$ cat src/rtl/traffic_light_4way.sv
// Moore controller for a 4-way, 2-lane left-hand-traffic intersection.
// Twelve phases: N/S straight, staggered N/S right turns, then the E/W mirror.
module traffic_light_4way #(
  parameter int unsigned T_STRAIGHT = 8,
  parameter int unsigned T_YELLOW   = 2,
  parameter int unsigned T_TURN     = 4
) (
  input  logic       clk,
  input  logic       reset,
  output logic [2:0] north_light,
  output logic       north_left_arrow,
  output logic       north_right_arrow,
  output logic [2:0] south_light,
  output logic       south_left_arrow,
  output logic       south_right_arrow,
  output logic [2:0] east_light,
  output logic       east_left_arrow,
  output logic       east_right_arrow,
  output logic [2:0] west_light,
  output logic       west_left_arrow,
  output logic       west_right_arrow
);

  localparam logic [2:0] RED = 3'b100;
  localparam logic [2:0] YEL = 3'b010;
  localparam logic [2:0] GRN = 3'b001;

  typedef enum logic [3:0] {
    NS_STRAIGHT  = 4'd0,
    S_STOPPING   = 4'd1,
    N_RIGHT_TURN = 4'd2,
    N_STOPPING   = 4'd3,
    S_RIGHT_TURN = 4'd4,
    S_YELLOW_NEW = 4'd5,
    EW_STRAIGHT  = 4'd6,
    W_STOPPING   = 4'd7,
    E_RIGHT_TURN = 4'd8,
    E_STOPPING   = 4'd9,
    W_RIGHT_TURN = 4'd10,
    W_YELLOW_NEW = 4'd11
  } state_t;

  state_t     state, state_d;
  logic [3:0] counter, counter_d;
  state_t     nxt;
  logic [4:0] dur;
  logic       legal;

  always_ff @(posedge clk or posedge reset) begin
    if (reset) begin
      state   <= NS_STRAIGHT;
      counter <= 4'd0;
    end else begin
      state   <= state_d;
      counter <= counter_d;
    end
  end

  always_comb begin
    dur               = 5'd1;
    nxt               = NS_STRAIGHT;
    legal             = 1'b1;
    north_light       = RED;
    south_light       = RED;
    east_light        = RED;
    west_light        = RED;
    north_right_arrow = 1'b0;
    south_right_arrow = 1'b0;
    east_right_arrow  = 1'b0;
    west_right_arrow  = 1'b0;
    case (state)
      NS_STRAIGHT:  begin dur = 5'(T_STRAIGHT); nxt = S_STOPPING;
                          north_light = GRN; south_light = GRN; end
      S_STOPPING:   begin dur = 5'(T_YELLOW); nxt = N_RIGHT_TURN;
                          north_light = GRN; south_light = YEL; end
      N_RIGHT_TURN: begin dur = 5'(T_TURN); nxt = N_STOPPING;
                          north_light = GRN; north_right_arrow = 1'b1; end
      N_STOPPING:   begin dur = 5'(T_YELLOW); nxt = S_RIGHT_TURN;
                          north_light = YEL; end
      S_RIGHT_TURN: begin dur = 5'(T_TURN); nxt = S_YELLOW_NEW;
                          south_light = GRN; south_right_arrow = 1'b1; end
      S_YELLOW_NEW: begin dur = 5'(T_YELLOW); nxt = EW_STRAIGHT;
                          south_light = YEL; end
      EW_STRAIGHT:  begin dur = 5'(T_STRAIGHT); nxt = W_STOPPING;
                          east_light = GRN; west_light = GRN; end
      W_STOPPING:   begin dur = 5'(T_YELLOW); nxt = E_RIGHT_TURN;
                          east_light = GRN; west_light = YEL; end
      E_RIGHT_TURN: begin dur = 5'(T_TURN); nxt = E_STOPPING;
                          east_light = GRN; east_right_arrow = 1'b1; end
      E_STOPPING:   begin dur = 5'(T_YELLOW); nxt = W_RIGHT_TURN;
                          east_light = YEL; end
      W_RIGHT_TURN: begin dur = 5'(T_TURN); nxt = W_YELLOW_NEW;
                          west_light = GRN; west_right_arrow = 1'b1; end
      W_YELLOW_NEW: begin dur = 5'(T_YELLOW); nxt = NS_STRAIGHT;
                          west_light = YEL; end
      default:      legal = 1'b0;
    endcase

    // Unreachable encodings recover to NS_STRAIGHT on the very next edge.
    if (!legal || ({1'b0, counter} == dur - 5'd1)) begin
      state_d   = nxt;
      counter_d = 4'd0;
    end else begin
      state_d   = state;
      counter_d = counter + 4'd1;
    end
  end

  // In left-hand traffic the left turn is kerbside, so it follows the green.
  assign north_left_arrow = (north_light == GRN);
  assign south_left_arrow = (south_light == GRN);
  assign east_left_arrow  = (east_light  == GRN);
  assign west_left_arrow  = (west_light  == GRN);

endmodule

$ cat config.mk
export PLATFORM = ihp-sg13g2
export DESIGN_NAME = traffic_light_4way
export DESIGN_NICKNAME = d
export VERILOG_FILES = /design/src/rtl/traffic_light_4way.sv
export SDC_FILE = /design/constraint.sdc
export NUM_CORES = 1
export LEC_CHECK = 0
export BUFFER_PORTS_ARGS = -buffer_cell sg13g2_buf_2
export CAP_MARGIN = 5
export CELL_PAD_IN_SITES_DETAIL_PLACEMENT = 1
export CELL_PAD_IN_SITES_GLOBAL_PLACEMENT = 2
export CORE_AREA = 20 20 83 86
export DETAILED_ROUTE_END_ITERATION = 10
export DIE_AREA = 0 0 103 106
export PLACE_DENSITY_LB_ADDON = 0.1
export SYNTH_ARGS = -nofsm -noshare
export SYNTH_HDL_FRONTEND = slang
export SYNTH_SLANG_ARGS = --single-unit
$ cat constraint.sdc
create_clock -name clk -period 1.8 [get_ports clk]
set_input_delay 0.09 -clock clk [delete_from_list [all_inputs] [get_ports clk]]
set_output_delay 0.09 -clock clk [all_outputs]
set_load 0.005 [all_outputs]
==> summary.md, run 1 <==
| Metric | Value |
|---|---|
| Setup TNS | `0 ns` |
| Crit path max fanout | `6` |
| Largest net degree at the start of global routing | `9` |
| CTS Buf Count | `3` |
| Number of diodes | `0` |
| Die Wd | `103 um` |
| CP startpoint kind | `flip-flop` |
| DP Wirelength | `1930 um` |
| RD Place Congestion | `0.490` |
| Cell Rows | `16` |
| Syn Inst Count | `75` |
| Max Cap Viol | `0` |
| Die span in y | `106 um` |
| Clock Tree Root | `buf_2` |
| Gr busiest metal | `Metal2` |
| R2R depth | `5` |
| R2R setup slack | `0.71 ns` |
| Tap cell count | `0` |
| Final setup viols | `0` |
| Sequential fraction of the synthesis area | `35.7%` |
| Final period util | `60.7%` |
| Tmin final | `1.09 ns` |
| Post-CTS sizing | `0` |
| Core footprint | `0.00377 sq mm` |
| CTS tree | `done` |
| Number of global-route vias before repair | `607` |
| Via count | `532` |
| Post-DRT Antenna Nets | `0` |
| Drc violations | `0` |
| Cell Area, Synth | `0.00110 sq mm` |
| Later-pin clock latency in the skew report | `0.15 ns` |
| Gr usage total | `3.21%` |
| 1st-iter DRT viols | `27` |
| GR Util Metal3 | `5.04%` |
| Final Hold Vio Count | `0` |
| Max transition margin | `91.0%` |
| CP Cell Sequence | `buf_1, xnor2_1, a21oi_1, or3_1, o21ai_1` |
| First-pass GRT wire length | `3720 um` |
| Starting density of the core | `29.1%` |
| Synth Register Bits | `8` |
| Leakage power | `154 nW` |
| Critical Path RT | `1.83 ns` |
| Final WS setup | `0.707 ns` |
| Area delta synth->final | `10.7%` |
| Cell taking the most area after synthesis | `dfrbpq_1` |
| Worst Skew | `0.00122 ns` |
| Status | `completed` |
| Syn avg cell area | `14.6 sq um` |
| Grt Metal4 use | `0%` |
| # hold bufs at CTS | `0` |
| Max-fanout violation count | `0` |
| Setup repair bufs after CTS | `0` |
| Fmax | `0.915 GHz` |
| Max clock buf depth | `2` |
| H-tree lvl count | `1` |
| Overall die area | `0.0109 sq mm` |
| Arr. time, crit path | `1.12 ns` |
| GRT overflow | `0` |
| Top cell family by delay on the critical path | `flip-flops` |
| CTS Sinks | `8` |
| Crit path buf inv count | `1` |
| Peak supply drop | `0.797 mV` |
| Setup Crit Path Kind | `reg2reg` |
| Fin Hold WS | `0.323 ns` |
| RSZ-0062 raised after global routing | `false` |
| Pre-CTS setup slack | `0.717 ns` |
| Avg Vias per Cell | `5.60` |
| Reg2reg start | `state[2]$_DFFE_PP0P_` |
| Final net count | `99` |
| Synthesized Nets | `77` |
| Layout cell share with drive strength beyond 1 | `29.5%` |
| Ranking of synthesized cells by area | `dfrbpq_1 (36%), nor2_1 (9.9%), xnor2_1 (6.6%), buf_8 (4.3%), buf_16 (4.1%)` |
| Least-Margin Pin Slew | `0.225 ns` |
| Pwr/cell area | `254 mW/mm^2` |
| Metal2 Resource Use GR | `8.28%` |
| Final Slew Violations | `0` |
| Top cell type's share of synthesized area | `35.7%` |
| Wirelength per Cell | `25.2 um` |
| Yosys warns | `1` |
| Initial antenna violation count | `0` |
| Crit end category | `flip-flop` |
| Ports | `22` |
| Port bufs | `21` |
| R2r endpoint | `state[0]$_DFFE_PP0P_` |
| Clk pin slew, worst setup/hold paths | `0.05 ns` |
| Netlist cell types | `25` |
| DR pass1 iterations | `4` |
| HP Class | `in2async` |
| Detailed Route WL | `2400 um` |
| Slowest stage cell, crit path | `dfrbpq_1` |
| Largest stage delay, worst path | `0.25 ns` |
==> worst max path at each step <==
stage / depth (start not counted) / from / to
3_3_place_gp: 5 / state[2]$_DFFE_PP0P_ / state[0]$_DFFE_PP0P_
4_1_cts: 5 / state[2]$_DFFE_PP0P_ / state[0]$_DFFE_PP0P_
2_1_floorplan: 5 / state[1]$_DFFE_PP0P_ / state[0]$_DFFE_PP0P_
5_1_grt: 5 / state[2]$_DFFE_PP0P_ / state[0]$_DFFE_PP0P_
3_5_place_dp: 5 / state[2]$_DFFE_PP0P_ / state[0]$_DFFE_PP0P_
6_report: 5 / state[2]$_DFFE_PP0P_ / state[0]$_DFFE_PP0P_
==> cell type report <==
type | count | area, sq um
Clock buffer | 3 | 27.2
Fill cell | 299 | 2560
Inverter | 3 | 16.3
Multi-Input combinational cell | 57 | 568
Sequential cell | 8 | 392
Timing Repair Buffer | 24 | 212
==> cell families (layout without fill, tap and decap cells) <==
group                  after synthesis  after routing  share of synthesized area (%)
buffers and inverters               10             30                           12.6
flip-flops                           8              8                           35.7
AO/OA/AOI/OAI                        5              5                           4.46
XOR/XNOR                             7              7                           9.26
AND/OR/NAND/NOR                     45             45                           38.0
==> synthesized netlist by cell type, drive strengths merged <==
cell,count
a21o,1
a21oi,2
and2,3
and3,1
buf,7
dfrbpq,8
inv,3
nand2,5
nand2b,4
nand3,3
nand3b,1
nor2,15
nor2b,1
nor3,5
nor4,3
o21ai,2
or2,3
or3,1
xnor2,5
xor2,2
==> where the power goes <==
| group | total, mW | internal [mW] | switching (mW) |
|---|---|---|---|
| Clock | 0.0716 | 0.0330 | 0.0385 |
| Combinational | 0.00299 | 0.000645 | 0.00234 |
| Sequential | 0.234 | 0.234 | 0 |
==> sequential cells by signal, summed over array words and instances, names as in the netlist <==
register	flops
state	4
counter	4
==> routing by layer <==
metal | up-vias | part of all wire, % | routed length [um]
Metal1 | 286 | - | -
Metal2 | 243 | 56 | 1330
Metal3 | 3 | 44 | 1050
Metal4 | 0 | 0.38 | 9
Metal5 | - | 0 | 0
==> placed cells by master (no fill, tap or decap), types with 3 or more instances in the layout <==
master / count
nand3_1: 3
and2_1: 3
inv_1: 3
buf_1: 3
buf_2: 24
dfrbpq_1: 8
nor2_1: 15
nor3_1: 5
xnor2_1: 5
nand2_1: 5
nand2b_1: 3
==> worst register-to-register path: cells and delay by family, from the launching register on <==
| kind | cells | stage delay [ns] |
|---|---|---|
| flops | 1 | 0.25 |
| buf+inv | 1 | 0.18 |
| compound gates | 2 | 0.21 |
| xor+xnor | 1 | 0.18 |
| simple gates | 1 | 0.15 |
==> stage by stage <==
step | utilization [%] | power, mW | cell area (sq um) | instances
floorplan | - | 0.239 | 1100 | 75
global placement | 31.5 | 0.240 | 1190 | 92
detailed placement | 31.5 | 0.240 | 1190 | 92
CTS | 32.2 | 0.311 | 1220 | 95
global route | 32.2 | 0.319 | 1220 | 95
finish | 32.2 | 0.309 | 1220 | 95
No activity file was read; power rests on OpenSTA's default activity.
==> run 2, diff against run 1 <==
clock period = 1.1 ns   (was 1.8 ns; I/O delays follow)
==> summary.md, run 2 (same netlist as run 1, synthesis figures left out) <==
| Metric | Value |
|---|---|
| Status | `completed` |
| Switching Fraction | `14.1% (+0.92 points)` |
| Post-DRT Antenna Nets | `0 (unchanged)` |
| Drc violations | `0 (unchanged)` |
| Top cell family by delay on the critical path | `buffers and inverters` |
| Final period util | `89.3%` |
| Clk pin slew, worst setup/hold paths | `0.05 ns (about the same)` |
| Overall die area | `0.0109 sq mm (unchanged)` |
| Post-CTS sizing | `1 (+1)` |
| Peak supply drop | `4.06 mV (+410%)` |
| Commonest non-fill, non-tap cell in the layout | `buf_2` |
| Tmin final | `0.982 ns` |
| Worst Skew | `0.000353 ns (-0.000865 ns)` |
| Starting density of the core | `29.1% (unchanged)` |
| Leakage power | `152 nW (-1.0%)` |
| R2R setup slack | `0.14 ns (-0.57 ns)` |
| Crit path buf inv count | `3 (+2)` |
| Least-Margin Pin Slew | `0.234 ns (+0.00917 ns)` |
| Power Total | `0.510 mW (+65%)` |
| Util after Layout | `32.7% (+0.48 points)` |
| Pwr/cell area | `414 mW/mm^2 (+63%)` |
| Combinational share of power | `1.0% (about the same)` |
| Most frequent cells in the layout | `buf_2 (25), nor2_1 (15), dfrbpq_1 (7)` |
| R2r endpoint | `state[0]$_DFFE_PP0P_` |
| Tap cell count | `0 (unchanged)` |
| GRT overflow | `0 (unchanged)` |
| Pre-CTS setup slack | `0.161 ns (-0.555 ns)` |
| Sequential share of power | `75.0% (-0.8 points)` |
| CP startpoint kind | `flip-flop` |
| Avg Vias per Cell | `5.65 (+0.82%)` |
| Placed cell count | `93 (+1.1%)` |
| Cell internal pwr | `0.438 mW (+64%)` |
| RSZ-0062 raised after global routing | `false` |
| Max clock buf depth | `2 (unchanged)` |
| Final net count | `100 (+1.0%)` |
| Worst setup startpoint | `state[3]$_DFFE_PP0P_` |
| Initial antenna violation count | `0 (unchanged)` |
| Clk pwr share | `24.0% (+0.8 points)` |
| Final Slew Violations | `0 (unchanged)` |
| CTS tree | `done` |
| Area delta synth->final | `12.4%` |
| Setup repair bufs after CTS | `0 (unchanged)` |
| Arr. time, crit path | `0.93 ns (-0.19 ns)` |
| RD Place Congestion | `0.499 (+1.7%)` |
| Regs by FF count | `counter: 4 flops, state: 4 flops` |
| CTS Sinks | `8 (unchanged)` |
| Gr usage total | `3.16% (-0.048 points)` |
| HP Class | `in2async` |
| Reg2reg start | `state[2]$_DFFE_PP0P_` |
| DP Wirelength | `1940 um (+0.49%)` |
| Most used cell, CP | `buf_2` |
| Cell Rows | `16 (unchanged)` |
| Crit path max fanout | `7 (+1)` |
| Slowest stage cell, crit path | `dfrbpq_2` |
| Die span in y | `106 um (unchanged)` |
| Max Cap Viol | `0 (unchanged)` |
| Critical Path RT | `1.04 ns (-0.79 ns)` |
| Clock Tree Root | `buf_2` |
| Final setup viols | `0 (unchanged)` |
| Final Hold Vio Count | `0 (unchanged)` |
| Largest net degree at the start of global routing | `9 (unchanged)` |
| CP Cell Sequence | `buf_2, nand2b_1, buf_1, nor3_1, buf_2` |
| R2R depth | `4 (-1)` |
| Number of global-route vias before repair | `589 (-3.0%)` |
| Max-fanout violation count | `0 (unchanged)` |
| Setup Crit Path Kind | `reg2out` |
| CP Capture Point | `east_light[1]` |
| Crit end category | `output pin` |
| Core footprint | `0.00377 sq mm (unchanged)` |
| DR pass1 iterations | `2 (-2)` |
| Die Wd | `103 um (unchanged)` |
| First-pass GRT wire length | `3690 um (-0.59%)` |
| Detailed Route WL | `2380 um (-0.79%)` |
| Via count | `542 (+1.9%)` |
| 1st-iter DRT viols | `25 (-7.4%)` |
| CTS Buf Count | `3 (unchanged)` |
| Ports | `22 (unchanged)` |
| Layout cell share with drive strength beyond 1 | `32.3% (+2.8 points)` |
| Final WS setup | `0.118 ns (-0.590 ns)` |
| H-tree lvl count | `1 (unchanged)` |
| Finished Cell Area | `0.00123 sq mm (+1.5%)` |
| P_sw | `0.0721 mW (+77%)` |
| Number of diodes | `0 (unchanged)` |
| Worst path depth | `5 (unchanged)` |
| Wirelength per Cell | `24.8 um (-1.8%)` |
| Port bufs | `21 (unchanged)` |
| Largest stage delay, worst path | `0.23 ns (-0.02 ns)` |
| Fin Hold WS | `0.293 ns (-0.0294 ns)` |
| Finished Layout Cells | `96 (+1.1%)` |
| Post-DP Area | `0.00120 sq mm (+0.61%)` |
| Max transition margin | `90.7% (-0.37 points)` |
| Later-pin clock latency in the skew report | `0.16 ns (about the same)` |
| # hold bufs at CTS | `0 (unchanged)` |
| Fmax | `1.02 GHz` |
| Setup TNS | `0 ns (unchanged)` |
run 2: changes by cell type in the layout (fill, tap and decap cells not counted), sizes merged:
cell | previous run | this run
buf | 27 | 28
run 2: power by group through the flow:
| stage | Sequential [mW] | Clock [mW] | Combinational [mW] |
|---|---|---|---|
| floorplan | 0.388 | 0 | 0.00286 |
| global placement | 0.388 | 0 | 0.00506 |
| detailed placement | 0.388 | 0 | 0.00502 |
| CTS | 0.383 | 0.124 | 0.00519 |
| global route | 0.382 | 0.135 | 0.00551 |
| finish | 0.383 | 0.122 | 0.00504 |
run 2: worst min-delay path by stage:
stage                                 to  slack, ns  cells past startpoint
CTS                 counter[2]$_DFF_PP0_       0.30                      2
global placement    counter[0]$_DFF_PP0_       0.32                      1
detailed placement  counter[0]$_DFF_PP0_       0.32                      1
finish              state[3]$_DFFE_PP0P_       0.29                      2
global route        state[3]$_DFFE_PP0P_       0.31                      2
floorplan           counter[0]$_DFF_PP0_       0.29                      1
run 2: area by class of cell:
class                           count  area, sq um
Sequential cell                     8          394
Fill cell                         298         2540
Clock buffer                        3         27.2
Inverter                            3         16.3
Multi-Input combinational cell     57          575
Timing Repair Buffer               25          221
run 2: metal layers:
layer	GRT usage, %	vias to the layer above	routed length (um)
Metal1	-	288	-
Metal2	8.51	252	1340
Metal3	4.71	2	1020
Metal4	0	0	12
Metal5	0	-	0
==> run 3, diff against run 2 <==
BUFFER_PORTS_ARGS = -buffer_cell sg13g2_buf_4   (was -buffer_cell sg13g2_buf_2)
RECOVER_POWER = 50   (was unset)
==> summary.md, run 3 (same netlist as run 1, synthesis figures left out) <==
| Metric | Value |
|---|---|
| Status | `completed` |
| Max transition margin | `90.5% (-0.17 points)` |
| Ports | `22 (unchanged)` |
| Slowest stage cell, crit path | `dfrbpq_1` |
| Fmax | `1.04 GHz (+1.9%)` |
| Avg Vias per Cell | `5.54 (-1.8%)` |
| Max Cap Viol | `0 (unchanged)` |
| Die span in y | `106 um (unchanged)` |
| Metal4 wire length | `10 um (-17%)` |
| Crit path max fanout | `7 (unchanged)` |
| Max clock buf depth | `2 (unchanged)` |
| CP startpoint kind | `flip-flop` |
| Finished Layout Cells | `96 (unchanged)` |
| Top cell family by delay on the critical path | `simple AND/OR/NAND/NOR gates` |
| Finished Cell Area | `0.00134 sq mm (+8.8%)` |
| Area delta synth->final | `22.3%` |
| Overall die area | `0.0109 sq mm (unchanged)` |
| CP Cell Sequence | `nand2_1, nor4_2, nand3b_1, o21ai_1` |
| Placed cell count | `93 (unchanged)` |
| Clk pin slew, worst setup/hold paths | `0.05 ns (about the same)` |
| Post-DP Area | `0.00131 sq mm (+9.6%)` |
| DR pass1 iterations | `2 (unchanged)` |
| Worst Skew | `0.00646 ns (+0.00611 ns)` |
| Least-Margin Pin Slew | `0.238 ns (+0.00416 ns)` |
| CTS tree | `done` |
| Crit path buf inv count | `0 (-3)` |
| 1st-iter DRT viols | `27 (+8.0%)` |
| DP Wirelength | `1960 um (+0.91%)` |
| Highest routing layer actually used | `Metal4` |
| HP Class | `reg2reg` |
| Number of diodes | `0 (unchanged)` |
| Final Slew Violations | `0 (unchanged)` |
| Starting density of the core | `29.1% (unchanged)` |
| Setup TNS | `0 ns (unchanged)` |
| Gr usage total | `3.12% (-0.039 points)` |
| Arr. time, crit path | `0.99 ns (+0.06 ns)` |
| Later-pin clock latency in the skew report | `0.16 ns (about the same)` |
| Most frequent cells in the layout | `nor2_1 (14), buf_4 (14), dfrbpq_1 (8)` |
| Metal2 WL | `1350 um (+0.82%)` |
| Final Hold Vio Count | `0 (unchanged)` |
| Detailed Route WL | `2340 um (-1.7%)` |
| Crit end category | `flip-flop` |
| Largest stage delay, worst path | `0.27 ns (+0.04 ns)` |
| Via count | `532 (-1.8%)` |
| CTS Buf Count | `3 (unchanged)` |
| Port bufs | `21 (unchanged)` |
| Number of global-route vias before repair | `598 (+1.5%)` |
| Pre-CTS setup slack | `0.171 ns (+0.00933 ns)` |
| Layout cell share with drive strength beyond 1 | `24.0% (-8.3 points)` |
| Fillers | `279 (-6.4%)` |
| CTS Sinks | `8 (unchanged)` |
| Clock Tree Root | `buf_2` |
| First-pass GRT wire length | `3670 um (-0.57%)` |
| GRT overflow | `0 (unchanged)` |
| H-tree lvl count | `1 (unchanged)` |
| Core footprint | `0.00377 sq mm (unchanged)` |
| Wirelength per Cell | `24.3 um (-1.7%)` |
| Peak supply drop | `2.98 mV (-27%)` |
| Drc violations | `0 (unchanged)` |
| Final net count | `100 (unchanged)` |
| Pwr/cell area | `377 mW/mm^2 (-8.7%)` |
| Final WS setup | `0.136 ns (+0.0186 ns)` |
| Final setup viols | `0 (unchanged)` |
| Post-DRT Antenna Nets | `0 (unchanged)` |
| Initial antenna violation count | `0 (unchanged)` |
| Setup Crit Path Kind | `reg2reg` |
| RSZ-0062 raised after global routing | `false` |
| Final period util | `87.6% (-1.7 points)` |
| Leakage power | `151 nW (-0.92%)` |
| Regs by FF count | `counter: 4 flops, state: 4 flops` |
| Tmin final | `0.964 ns (-0.0186 ns)` |
| Cell Rows | `16 (unchanged)` |
| Tap cell count | `0 (unchanged)` |
| RD Place Congestion | `0.496 (-0.50%)` |
| Critical Path RT | `1.12 ns (+0.08 ns)` |
| Die Wd | `103 um (unchanged)` |
| Largest net degree at the start of global routing | `9 (unchanged)` |
| Wire length on Metal3 | `970 um (-5.0%)` |
| Max-fanout violation count | `0 (unchanged)` |
[run 3: cell count changes in the layout (fill, tap and decap cells not counted), sizes merged]
cell | previous run | this run
buf | 28 | 21
dlygate4sd1 | 0 | 5
dlygate4sd2 | 0 | 2
[run 3: worst paths after layout]
| kind | startpoint | end | slack, ns | cells past startpoint |
|---|---|---|---|---|
| min in group asynchronous | reset | counter[2]$_DFF_PP0_ | 0.43 | 2 |
| hold reg to reg | counter[0]$_DFF_PP0_ | counter[0]$_DFF_PP0_ | 0.34 | 1 |
| setup / recovery | state[0]$_DFFE_PP0P_ | state[3]$_DFFE_PP0P_ | 0.14 | 4 |
| setup reg to reg | state[0]$_DFFE_PP0P_ | state[3]$_DFFE_PP0P_ | 0.14 | 4 |
| hold / removal | counter[0]$_DFF_PP0_ | counter[0]$_DFF_PP0_ | 0.34 | 1 |
| max in group asynchronous | reset | state[3]$_DFFE_PP0P_ | 0.64 | 2 |
[run 3: per-layer routing]
layer	track usage [%]	vias to the layer above
Metal5	0	-
Metal1	-	288
Metal4	0	0
Metal2	8.69	242
Metal3	4.44	2
[run 3: power breakdown]
group	internal, mW	switching, mW	total (mW)
registers	0.383	0	0.383
logic	0.00151	0.00404	0.00556
clock network	0.0540	0.0640	0.118
[run 3: final cells by class]
cell class	count	area (sq um)	area share (%)
repair buffers	25	336	25.0
clock buffers	3	27.2	2.03
multi-input cells	57	572	42.6
flip-flops and latches	8	392	29.2
inverters	3	16.3	1.22
[run 3: through the flow]
| step | total power, mW | utilization, % | hold WS, ns |
|---|---|---|---|
| floorplan | 0.391 | - | 0.292 |
| global placement | 0.394 | 34.7 | 0.318 |
| detailed placement | 0.394 | 34.7 | 0.323 |
| CTS | 0.513 | 35.4 | 0.286 |
| global route | 0.523 | 35.6 | 0.362 |
| finish | 0.507 | 35.6 | 0.339 |
[run 3: repair_timing]
action,in CTS,in global routing
endpoints found under the setup margin,0,1
setup buffers,0,0
hold buffers,0,0
resized for setup,0,2
